### src/rtl/fifo_rd_stream_if.sv
// Valid/ready word stream produced by the FIFO read-side drain engine.
interface fifo_rd_stream_if #(
    parameter int unsigned WIDTH = 8
);
    logic             m_valid;
    logic             m_ready;
    logic [WIDTH-1:0] m_data;

    modport master (output m_valid, output m_data, input m_ready);
    modport slave  (input m_valid, input m_data, output m_ready);
endinterface

### src/rtl/fifo_rd_stream.sv
// Drains a registered-read-port FIFO into a bubble-free valid/ready stream using a
// 2-entry output buffer plus tracking of the single read that may be in flight.
module fifo_rd_stream #(
    parameter int unsigned WIDTH = 8,
    parameter int unsigned CNT_W = 16
) (
    input  logic                  clk,
    input  logic                  reset_,
    output logic                  fifo_rden,
    input  logic                  fifo_rdempty,
    input  logic [WIDTH-1:0]      fifo_dataout,
    fifo_rd_stream_if.master      m_if,
    input  logic                  flush,
    output logic [CNT_W-1:0]      word_cnt,
    output logic                  busy
);

    logic [1:0]       occ_q, occ_d, occ_after;
    logic             inflight_q, inflight_d;
    logic [WIDTH-1:0] e0_q, e0_d, e1_q, e1_d;
    logic [CNT_W-1:0] cnt_q, cnt_d;
    logic [2:0]       level;
    logic             pop;

    always_comb begin
        pop        = (occ_q != 2'd0) & m_if.m_ready;
        // Words held after this edge if no new read were issued; a read is allowed
        // only while that leaves room for the word it will return.
        level      = {1'b0, occ_q} + {2'b00, inflight_q} - {2'b00, pop};
        fifo_rden  = reset_ & !fifo_rdempty & !flush & (level < 3'd2);
        cnt_d      = cnt_q + {{(CNT_W - 1){1'b0}}, pop};
        occ_after  = occ_q - {1'b0, pop};
        e0_d       = e0_q;
        e1_d       = e1_q;
        if (pop) begin
            e0_d = e1_q;
        end
        if (inflight_q) begin
            if (occ_after == 2'd0) begin
                e0_d = fifo_dataout;
            end else begin
                e1_d = fifo_dataout;
            end
        end
        occ_d      = occ_after + {1'b0, inflight_q};
        inflight_d = fifo_rden;
        if (flush) begin
            occ_d      = 2'd0;
            inflight_d = 1'b0;
        end
    end

    always_ff @(posedge clk or negedge reset_) begin
        if (!reset_) begin
            occ_q      <= 2'd0;
            inflight_q <= 1'b0;
            e0_q       <= '0;
            e1_q       <= '0;
            cnt_q      <= '0;
        end else begin
            occ_q      <= occ_d;
            inflight_q <= inflight_d;
            e0_q       <= e0_d;
            e1_q       <= e1_d;
            cnt_q      <= cnt_d;
        end
    end

    assign m_if.m_valid = (occ_q != 2'd0);
    assign m_if.m_data  = e0_q;
    assign word_cnt     = cnt_q;
    assign busy         = (occ_q != 2'd0) | inflight_q;

endmodule

### src/flat_wrapper.sv
// flat-port wrapper written by rule: the top's interface ports become plain ports
module fifo_rd_stream_flat 
#(
    parameter int unsigned WIDTH = 8,
    parameter int unsigned CNT_W = 16
)
  (clk, reset_, fifo_rden, fifo_rdempty, fifo_dataout, flush, word_cnt, busy, m_if_m_valid, m_if_m_data, m_if_m_ready);
  fifo_rd_stream_if #(.WIDTH(WIDTH)) m_if_i ();
  input  logic clk;
  input  logic reset_;
  output logic fifo_rden;
  input  logic fifo_rdempty;
  input  logic [WIDTH-1:0] fifo_dataout;
  input  logic flush;
  output logic [CNT_W-1:0] word_cnt;
  output logic busy;
  output wire logic [$bits(m_if_i.m_valid)-1:0] m_if_m_valid;
  output wire logic [$bits(m_if_i.m_data)-1:0] m_if_m_data;
  input wire logic [$bits(m_if_i.m_ready)-1:0] m_if_m_ready;
  assign m_if_m_valid = m_if_i.m_valid;
  assign m_if_m_data = m_if_i.m_data;
  assign m_if_i.m_ready = m_if_m_ready;
  fifo_rd_stream #(.WIDTH(WIDTH), .CNT_W(CNT_W)) u_core (.clk(clk), .reset_(reset_), .fifo_rden(fifo_rden), .fifo_rdempty(fifo_rdempty), .fifo_dataout(fifo_dataout), .m_if(m_if_i), .flush(flush), .word_cnt(word_cnt), .busy(busy));
endmodule
### config.mk
export PLATFORM = asap7
export DESIGN_NAME = fifo_rd_stream_flat
export DESIGN_NICKNAME = d
export VERILOG_FILES = /design/src/rtl/fifo_rd_stream_if.sv /design/src/rtl/fifo_rd_stream.sv /design/src/flat_wrapper.sv
export SDC_FILE = /design/constraint.sdc
export NUM_CORES = 1
export LEC_CHECK = 0
export BUFFER_PORTS_ARGS = -buffer_cell BUFx2_ASAP7_75t_R
export CAP_MARGIN = 10
export CORE_MARGIN = 1
export CORE_UTILIZATION = 45
export CORNER = BC
export CTS_CLUSTER_DIAMETER = 20
export DETAILED_ROUTE_END_ITERATION = 10
export PLACE_DENSITY = 0.68
export SETUP_SLACK_MARGIN = 10.0
export SKIP_LAST_GASP = 1
export SYNTH_ARGS = -nofsm -noshare
export SYNTH_HDL_FRONTEND = slang
export SYNTH_SLANG_ARGS = --single-unit
### constraint.sdc
# times in ps, capacitances in fF
create_clock -name clk -period 230 [get_ports clk]
set_input_delay 34.5 -clock clk [delete_from_list [all_inputs] [get_ports clk]]
set_output_delay 34.5 -clock clk [all_outputs]
set_load 2 [all_outputs]
Word level (Yosys, flattened, before mapping)
Cells that the tools add are included.
{"block": "classes", "bitwise": 6, "n_lt_le_gt_ge": 1, "muxes": 5, "add_sub_neg": 5, "n_reduce_logical": 5}
{"operator": "2-to-1 mux 8 bit", "count": 3}
{"operator": "adder 16 x 1 -> 16 bit", "count": 1}
{"operator": "bitwise AND 1 bit", "count": 4}
{"operator": "adder 2 x 1 -> 3 bit", "count": 1}
{"operator": "less-than comparator 3 x 2 -> 1 bit, second input constant", "count": 1}
{"operator": "subtractor 3 x 1 -> 3 bit", "count": 1}
{"operator": "adder 2 x 1 -> 2 bit", "count": 1}
{"operator": "zero test 1 bit", "count": 2}
{"operator": "zero test 2 bit", "count": 1}
{"operator": "2-to-1 mux 2 bit", "count": 1}
{"operator": "AND reduction 2 bit", "count": 1}
{"operator": "nonzero test 2 bit", "count": 1}
{"operator": "subtractor 2 x 1 -> 2 bit", "count": 1}
{"operator": "2-to-1 mux 1 bit", "count": 1}
{"operator": "inverter 1 bit", "count": 1}
{"operator": "bitwise OR 1 bit", "count": 1}
{"block": "totals", "register_bits": 35, "elab_cells": 27, "out_inout_bits": 27, "inputBits": 13}

Logic depth before layout (Yosys ltp)
Gate-level depths: netlist of the first run.
{"block": "logic_depth", "depth_word": 6, "mapped_depth": 7, "ltp_nobuf": 5}

Least setup slack after synthesis of the first run
Ideal clock, no wire load.
{"block": "synth_path", "kind": "reg-to-reg", "from": "reg u_core.cnt_q[1] (netlist: u_core.word_cnt[1])", "to": "reg u_core.cnt_q[12] (netlist: u_core.word_cnt[12])", "period_less_slack_ps": 186.7, "t_arrival_ps": 171.4, "slack_ps": 43.3, "path_buffers": 1, "setup_time_ps": 15.3, "path_stages_with_launch": 6, "t_required_ps": 214.7, "path_cell_list": "DFFASRHQNx1 -> OR4x1 -> OR5x1 -> BUFx6f -> OR5x1 -> XNOR2x1"}
{"block": "synth_via", "elab_chain_len": 1}
{"element": "from (decl)", "line": "fifo_rd_stream.sv:21", "source": "logic [CNT_W-1:0] cnt_q, cnt_d;"}
{"element": "from (signal assigned)", "line": "fifo_rd_stream.sv:65", "source": "cnt_q <= cnt_d;"}
{"element": "adder 16 x 1 -> 16 bit", "line": "fifo_rd_stream.sv:31", "source": "cnt_d = cnt_q + {{(CNT_W - 1){1'b0}}, pop};"}
{"element": "net u_core.cnt_d[12]", "line": "fifo_rd_stream.sv:21"}
The timed path passes the listed nets, and every way through them passes these cells.
A chain may end at the register's enable or synchronous reset.

Worst setup path in the final report of the first run
{"block": "layout_path", "from": "reg u_core.occ_q[1]", "to": "out fifo_rden"}
{"block": "layout_via", "elab_chain_len": 5, "word_cells_on_any_way": 6, "cone_classes": "add/sub: 2; order compare: 1; bitwise: 2; reduce/logical: 1"}
{"element": "from (decl)", "line": "fifo_rd_stream.sv:18", "source": "logic [1:0] occ_q, occ_d, occ_after;"}
{"element": "from (signal assigned)", "line": "fifo_rd_stream.sv:55", "source": "occ_q <= 2'd0;"}
{"element": "from (signal assigned)", "line": "fifo_rd_stream.sv:61", "source": "occ_q <= occ_d;"}
{"element": "branches (longest 2 deep; another with adder 2 x 1 -> 3 bit)"}
{"element": "subtractor 3 x 1 -> 3 bit *", "line": "fifo_rd_stream.sv:29", "source": "level = {1'b0, occ_q} + {2'b00, inflight_q} - {2'b00, pop};"}
{"element": "less-than comparator 3 x 2 -> 1 bit *", "line": "fifo_rd_stream.sv:30", "source": "fifo_rden = reset_ & !fifo_rdempty & !flush & (level < 3'd2);"}
{"element": "bitwise AND 1 bit *", "line": "fifo_rd_stream.sv:30"}
{"element": "to (decl)", "line": "flat_wrapper.sv:11", "source": "output logic fifo_rden;"}
Mark *: on every way between the ends.

==> impl_results.md, run 1 <==
* Die footprint at slightly above 90 µm²
* Clock Skew at 3.444 ps
* Total CTS buffers at 5
* Sequential area share after synthesis at 51.21%
* Cells on worst reg2reg path at 4
* # setup viols final at 0
* CTS tree: done
* Min Tclk post-route at 211.1 ps
* Slew headroom at 75.27%
* Slew Limit Fails at 0
* Worst-path clk slew at 23 ps
* Worst EP required at 196 ps
* Port Buffers at 39
* Largest net degree at the start of global routing at 36
* Overall Global Routing Usage at 6.241%
* Synth Cell Area at approximately 26 µm²
* Min-delay worst type: in2reg
* Cts hold-fix bufs at 0
* Post-synthesis register bit count at 35
* CP arrival at 177 ps
* Global placer's final weighted congestion at 0.5103
* Ys Warns at 1
* VDD IR max at between 4 and 5 mV
* Nets@finish at about 260
* Core Area at ~55 µm²
* Yosys cell types at 24
* Wire length of the first global-routing pass at 702 µm
* Tcrit/Tclk final at around nine tenths
* Initial Util at a little under half
* Final Hold Violating Endpoints at 0
* CP startpoint kind: register
* Cells after synthesis at 167
* Fmax at 4737 MHz
* Grt total ovfl at 0
* CTS H-tree lvls at 2
* Crit Path Class: reg2out
* CP Capture Point: fifo_rden
* DRC Markers at 0
* Chip width at between 9 and 10 µm
* 1st-iter DRT viols at 31
* Worst setup path startpoint: u_core.occ_q[1]$_DFF_PN0_
* Post-Route WL at 435 µm
* Power per cell area at about 20,000 nW/µm²
* Post-DP HPWL at ~330 µm
* CP Max Fanout at 7
* Final Cell Area at 32.46 µm²
* Element type at the critical path end: output port
* Area Overhead vs Synth at 25.27%
* Status: finished, final reports clean
* Clock latency on the worst-skew pair at 39 ps
* FF-to-FF End: u_core.word_cnt[12]$_DFF_PN0_
* Die Ht at 9.587 µm
* Slew @ Worst Pin at slightly below 80 ps
* TritonRoute pass-1 iters at 3
* Via density at between 5 and 6
* Pleak at 14.91 nW
* Drt wl/cell at 1.450 µm
* Syn Area/Cell at between 0.15 and 0.2 µm²
* Max cap viols at 0
* TritonCTS Sinks at 35
* CTS root buf: BUFx2
* I/O pin count at 40
* Flop2flop setup slack at 31 ps
* Placed cell areas at 31.35 µm²
* Reg2reg start: u_core.word_cnt[1]$_DFF_PN0_
* Share of layout cells above drive strength 1 at 31.71%
* Unrepaired setup endpoints after global routing: no
* Clock Tree Buf Depth at 2
* Final setup TNS at 0 ps
* Antenna Violating Nets Remaining at 0
* Number of global-route vias before repair at approximately 1,600
* # diodes at 0
* Via count at 1,697
* Num rows at 27
* Final hold slack at 3.362 ps
==> synthesized netlist by cell type <==
master	count	area [µm²]
TIEHIx1	1	0.04374
BUFx6f	2	0.2916
OAI21x1	2	0.2333
AND3x1	9	0.7873
OA21x2	4	0.4082
XNOR2x1	4	0.6998
BUFx2	6	0.4374
OR3x1	7	0.6124
AND2x2	3	0.2624
OR5x1	3	0.3499
OA211x2	1	0.1166
NOR2x1	8	0.6998
NAND2x1	5	0.4374
DFFASRHQNx1	35	13.27
AO21x1	16	1.400
OR4x1	7	0.7144
INVx2	1	0.05832
AND2x4	1	0.1458
AOI21x1	1	0.1166
OR2x2	2	0.1750
INVx1	28	1.225
AOI211x1	8	1.400
OR3x4	2	0.2624
XNOR2x2	11	1.764
==> cells by family after synthesis <==
group	share of synthesized area, %
buffers and inverters	7.766
AO/OA/AOI/OAI	14.18
flip-flops	51.21
AND/OR/NAND/NOR	17.16
XOR/XNOR	9.510
other	0.1688
==> state kept, by name (all words and copies together) (netlist names) <==
signal,flops
u_core.word_cnt,16
u_core.occ_q,2
u_core.e1_q,8
u_core.inflight_q,1
u_core.m_if.m_data,8
==> worst max-delay path, cell delays in order, from the launching register on <==
cell and delay [ps]:
DFFASRHQNx1 46, BUFx3 21, AO21x1 17, AND2x2 15, OA211x2 23, BUFx2 16
==> layer usage <==
metal,global-route usage (%),wire (µm),vias to the layer above
M1,-,-,657
M3,11.93,212,83
M7,0,0,-
M2,13.22,160,927
M6,0,0,0
M4,2.555,38,30
M5,3.144,23,0
==> report_power, final <==
part           switching [mW]  internal [mW]
Sequential             0.0396          0.254
Combinational          0.0885          0.101
Clock                  0.0784         0.0804
==> repair_timing <==
item / 4_1_cts / 5_1_grt
setup endpoints to repair: 0 / 1
gates resized for setup: 0 / 0
setup buffers: 0 / 3
==> stage by stage <==
step	setup WS [ps]	std cells	power [mW]	utilization [%]
after floorplan	43.30	201	0.4285	-
after global placement	35.25	289	0.4895	56.88
after detailed placement	34.19	289	0.4910	56.88
after CTS	13.78	297	0.6460	58.41
after global routing	12.54	300	0.6644	58.89
final	18.87	300	0.6420	58.89
==> cell type report <==
type | count | area, µm²
clock buffer | 7 | 0.7727
clock inverter | 1 | 0.07290
fill | 314 | 22.66
inverter | 29 | 1.283
multi-input combinational | 94 | 10.59
sequential | 35 | 13.27
tap | 54 | 1.575
tie | 35 | 1.531
timing repair buffer | 45 | 3.368
==> worst min-delay path by stage <==
stage               cells after the start                    startpoint                            to  slack, ps
CTS                                     2                         flush     u_core.occ_q[0]$_DFF_PN0_          2
global route                            2                         flush     u_core.occ_q[0]$_DFF_PN0_        0.8
global placement                        2  u_core.word_cnt[9]$_DFF_PN0_  u_core.word_cnt[9]$_DFF_PN0_         45
finish                                  2                         flush     u_core.occ_q[0]$_DFF_PN0_          3
detailed placement                      2  u_core.word_cnt[9]$_DFF_PN0_  u_core.word_cnt[9]$_DFF_PN0_         46
floorplan                               0                        reset_    u_core.e1_q[0]$_DFFE_PN0P_         18
==> cell usage in the layout (no fill, tap or decap), types with 6 or more instances in the layout <==
cell type	instances
NOR2x1	8
BUFx3	6
AND3x1	9
BUFx2	44
AOI211x1	8
XNOR2x2	11
TIEHIx1	35
DFFASRHQNx1	35
OR4x1	7
AO21x1	16
OR3x1	7
INVx1	28
Power figures use the tool's default switching activity.
==> run 2: changes to the inputs <==
--- a/config.mk
+++ b/config.mk
@@ -5,6 +5,7 @@
 export SDC_FILE = /design/constraint.sdc
 export NUM_CORES = 1
 export LEC_CHECK = 0
+export ABC_AREA = 1
 export BUFFER_PORTS_ARGS = -buffer_cell BUFx2_ASAP7_75t_R
 export CAP_MARGIN = 10
 export CORE_MARGIN = 1
@@ -12,7 +13,7 @@
 export CORNER = BC
 export CTS_CLUSTER_DIAMETER = 20
 export DETAILED_ROUTE_END_ITERATION = 10
-export PLACE_DENSITY = 0.68
+export PLACE_DENSITY = 0.67
 export SETUP_SLACK_MARGIN = 10.0
 export SKIP_LAST_GASP = 1
 export SYNTH_ARGS = -nofsm -noshare
==> impl_results.md, run 2 <==
* Die footprint at 105.8 µm² (+15%)
* CTS H-tree lvls at 2 (unchanged)
* Nets@finish at 322 (+25%)
* # setup viols final at 0 (unchanged)
* Power Internal at 342.9 µW (-21%)
* Max FFs per register at 16 (unchanged)
* Synthesized-area fraction occupied by adder cells at 0% (unchanged)
* Largest area contributor in the netlist: DFFASRHQNx1
* Share of layout cells above drive strength 1 at 28.71% (-3.0 points)
* Worst EP required at 196 ps (about the same)
* Port Buffers at 39 (unchanged)
* Number of global-route vias before repair at 1,989 (+26%)
* Status: finished, final reports clean
* Simple-gate share of the synthesized area at 34.95% (+18 points)
* Largest family of logic cells by synthesized area: simple AND/OR/NAND/NOR gates
* Clock Tree Buf Depth at 2 (unchanged)
* Fmax at 4717 MHz (-0.42%)
* Fill count at 396 (+26%)
* Largest delay share family, worst path: simple AND/OR/NAND/NOR gates
* Element type at the critical path end: output port
* VDD IR max at 4.477 mV (+5.1%)
* Num rows at 30 (+11%)
* Clock Power Share at 28.1% (+3.4 points)
* Clock latency on the worst-skew pair at 38 ps (about the same)
* Area of the multi-input gates at 15.06 µm² (+42%)
* Initial Util at 46.49% (-0.52 points)
* Via density at 5.462 (-3.4%)
* Unrepaired setup endpoints after global routing: no
* Pleak at 18.92 nW (+27%)
* Post-synthesis register bit count at 35 (unchanged)
* 1st-iter DRT viols at 17 (-45%)
* Switching share of power at 35.27% (+3.1 points)
* Most frequent cells in the layout: 45 x INVx1, 45 x BUFx2, 36 x NAND2x1, 35 x DFFASRHQNx1, 35 x TIEHIx1
* Worst-path clk slew at 24 ps (about the same)
* Xor and xnor area share after synthesis at 3.113% (-6.4 points)
* Grt total ovfl at 0 (unchanged)
* Syn Area/Cell at 0.1368 µm² (-12%)
* Ys Warns at 1 (unchanged)
* CTS root buf: BUFx2
* Compound-gate portion of the synthesized area at 10.28% (-3.9 points)
* Die Ht at 10.29 µm (+7.3%)
* Antenna Violating Nets Remaining at 0 (unchanged)
* Clock Skew at 3.437 ps (-0.006870 ps)
* Min-delay worst type: in2reg
* Cells after synthesis at 226 (+35%)
* Core Area at 66.48 µm² (+21%)
* CP Max Fanout at 3 (-4)
* Power per cell area at 13,940 nW/µm² (-30%)
* CP peak stage delay at 46 ps (about the same)
* Sw Pwr at 186.9 µW (-9.5%)
* Post-synth top area share at 42.92% (-8.3 points)
* Area Overhead vs Synth at 22.92%
* Crit Path Class: reg2out
* Slew headroom at 72.35% (-2.9 points)
* TritonCTS Sinks at 35 (unchanged)
* Max cap viols at 0 (unchanged)
* Min Tclk post-route at 212.0 ps (+0.8910 ps)
* Chip width at 10.29 µm (+7.3%)
* Final setup TNS at 0 ps (unchanged)
* Post-DP HPWL at 395.7 µm (+20%)
* WP buf/inv at 2 (unchanged)
* Via count at 2,021 (+19%)
* Overall Global Routing Usage at 6.285% (+0.044 points)
* CP arrival at 178 ps (about the same)
* Largest net degree at the start of global routing at 36 (unchanged)
* Synth Cell Area at 30.91 µm² (+19%)
* DRC Markers at 0 (unchanged)
* Top-count cell post-synth: INVx1
* TritonRoute pass-1 iters at 3 (unchanged)
* Drt wl/cell at 1.395 µm (-3.8%)
* Main synth FF type: DFFASRHQNx1
* Total CTS buffers at 5 (unchanged)
* Wire length of the first global-routing pass at 860 µm (+23%)
* Ys async rst share at 100.0% (unchanged)
* # diodes at 0 (unchanged)
* CP Cell Sequence: INVx1, AND3x4, OA21x2, NOR2x1, AND2x2, BUFx2
* Final Hold Violating Endpoints at 0 (unchanged)
* CP startpoint kind: register
* Top cells by count, synth: 45 x INVx1, 36 x NAND2x1, 35 x DFFASRHQNx1
* Slew Limit Fails at 0 (unchanged)
* FF+latch area at 13.27 µm² (unchanged)
* CTS tree: done
* Synth area leaders: DFFASRHQNx1 43%, NAND2x1 10%, NAND3x1 7.3%
* Sequential share of power at 40.7% (-5.0 points)
* Sequential area share after synthesis at 42.92% (-8.3 points)
* Slew @ Worst Pin at 88.48 ps (+9.358 ps)
* Post-Route WL at 516 µm (+19%)
* Util after Layout at 57.15% (-1.7 points)
* Combinational power share at 31.2% (+1.6 points)
* Global placer's final weighted congestion at 0.5259 (+3.1%)
* Tcrit/Tclk final at 92.18% (+0.39 points)
* Yosys cell types at 23 (-4.2%)
* Slowest cell on crit path: DFFASRHQNx1
* I/O pin count at 40 (unchanged)
## run 2: changes by cell type after synthesis, moves of 7 or more
cell and delta:
AOI211x1 -7, INVx1 +17, NAND2x1 +31, NAND2x2 +7, NAND3x1 +14, NOR2x1 +11
OR3x1 -7, XNOR2x2 -11
## run 2: timing repair
item / 4_1_cts / 5_1_grt
endpoints found under the setup margin: 1 / 1
hold buffers: 0 / 0
setup buffers: 2 / 2
gates resized for setup: 1 / 1
cloned: 0 / 0
## run 2: metrics by stage
| stage | setup slack, ps | hold slack (ps) | cells | cell area, µm² | power, mW |
|---|---|---|---|---|---|
| 2_1_floorplan | 51.35 | 17.60 | 260 | 32.40 | 0.3407 |
| 5_1_grt | 10.24 | 7.487 | 370 | 38.00 | 0.5493 |
| 3_5_place_dp | 39.84 | 49.23 | 358 | 36.74 | 0.3859 |
| 4_1_cts | 11.89 | 8.998 | 368 | 37.72 | 0.5339 |
| 6_report | 17.98 | 9.784 | 370 | 38.00 | 0.5298 |
| 3_3_place_gp | 40.89 | 49.02 | 358 | 36.74 | 0.3847 |
## run 2: path summary, 6_finish.rpt
kind	startpoint	endpoint	slack, ps	cells after the start
max	u_core.occ_q[1]$_DFF_PN0_	fifo_rden	18	6
min	flush	u_core.occ_q[0]$_DFF_PN0_	10	3
max reg2reg	u_core.occ_q[0]$_DFF_PN0_	u_core.word_cnt[9]$_DFF_PN0_	37	5
min reg2reg	u_core.e1_q[0]$_DFFE_PN0P_	u_core.e1_q[0]$_DFFE_PN0P_	50	2
max in group asynchronous	reset_	u_core.word_cnt[8]$_DFF_PN0_	194	2
min in group asynchronous	reset_	u_core.inflight_q$_DFF_PN0_	15	2
## run 2: kinds of logic (layout without fill, tap and decap cells)
| logic type | Yosys count | count (layout) |
|---|---|---|
| AO/OA/AOI/OAI | 31 | 31 |
| XOR/XNOR | 6 | 6 |
| buffers and inverters | 51 | 101 |
| flip-flops | 35 | 35 |
| other | 1 | 35 |
| AND/OR/NAND/NOR | 102 | 102 |
## run 2: power groups by stage
stage                     clock network (mW)  logic [mW]  registers [mW]
after floorplan                            0       0.121           0.219
after global placement                     0       0.163           0.221
after detailed placement                   0       0.164           0.221
after CTS                              0.152       0.166           0.216
after global routing                   0.158       0.174           0.217
final                                  0.149       0.165           0.216
## run 2: layer usage
layer | share of wire (%) | wire (µm) | track usage, % | vias up
M2 | 40 | 208 | 13.80 | 1082
M6 | 0 | 0 | 0 | 0
M3 | 47 | 243 | 12.05 | 91
M7 | 0 | 0 | 0 | -
M1 | - | - | - | 822
M5 | 3.9 | 20 | 2.220 | 0
M4 | 8.5 | 44 | 2.769 | 26
## run 2: final cells by class
| cell class | instances | area share [%] |
|---|---|---|
| tap | 60 | 4.605 |
| tie | 35 | 4.029 |
| inverter | 45 | 5.180 |
| multi-input combinational | 139 | 39.64 |
| timing repair buffer | 48 | 9.555 |
| clock buffer | 8 | 2.072 |
| sequential | 35 | 34.92 |
## run 2: worst min-delay path, delay by kind of cell
| kind | cells | cell delay [ps] |
|---|---|---|
| buf+inv | 1 | 11 |
| simple gates | 1 | 6 |
| compound gates | 1 | 10 |
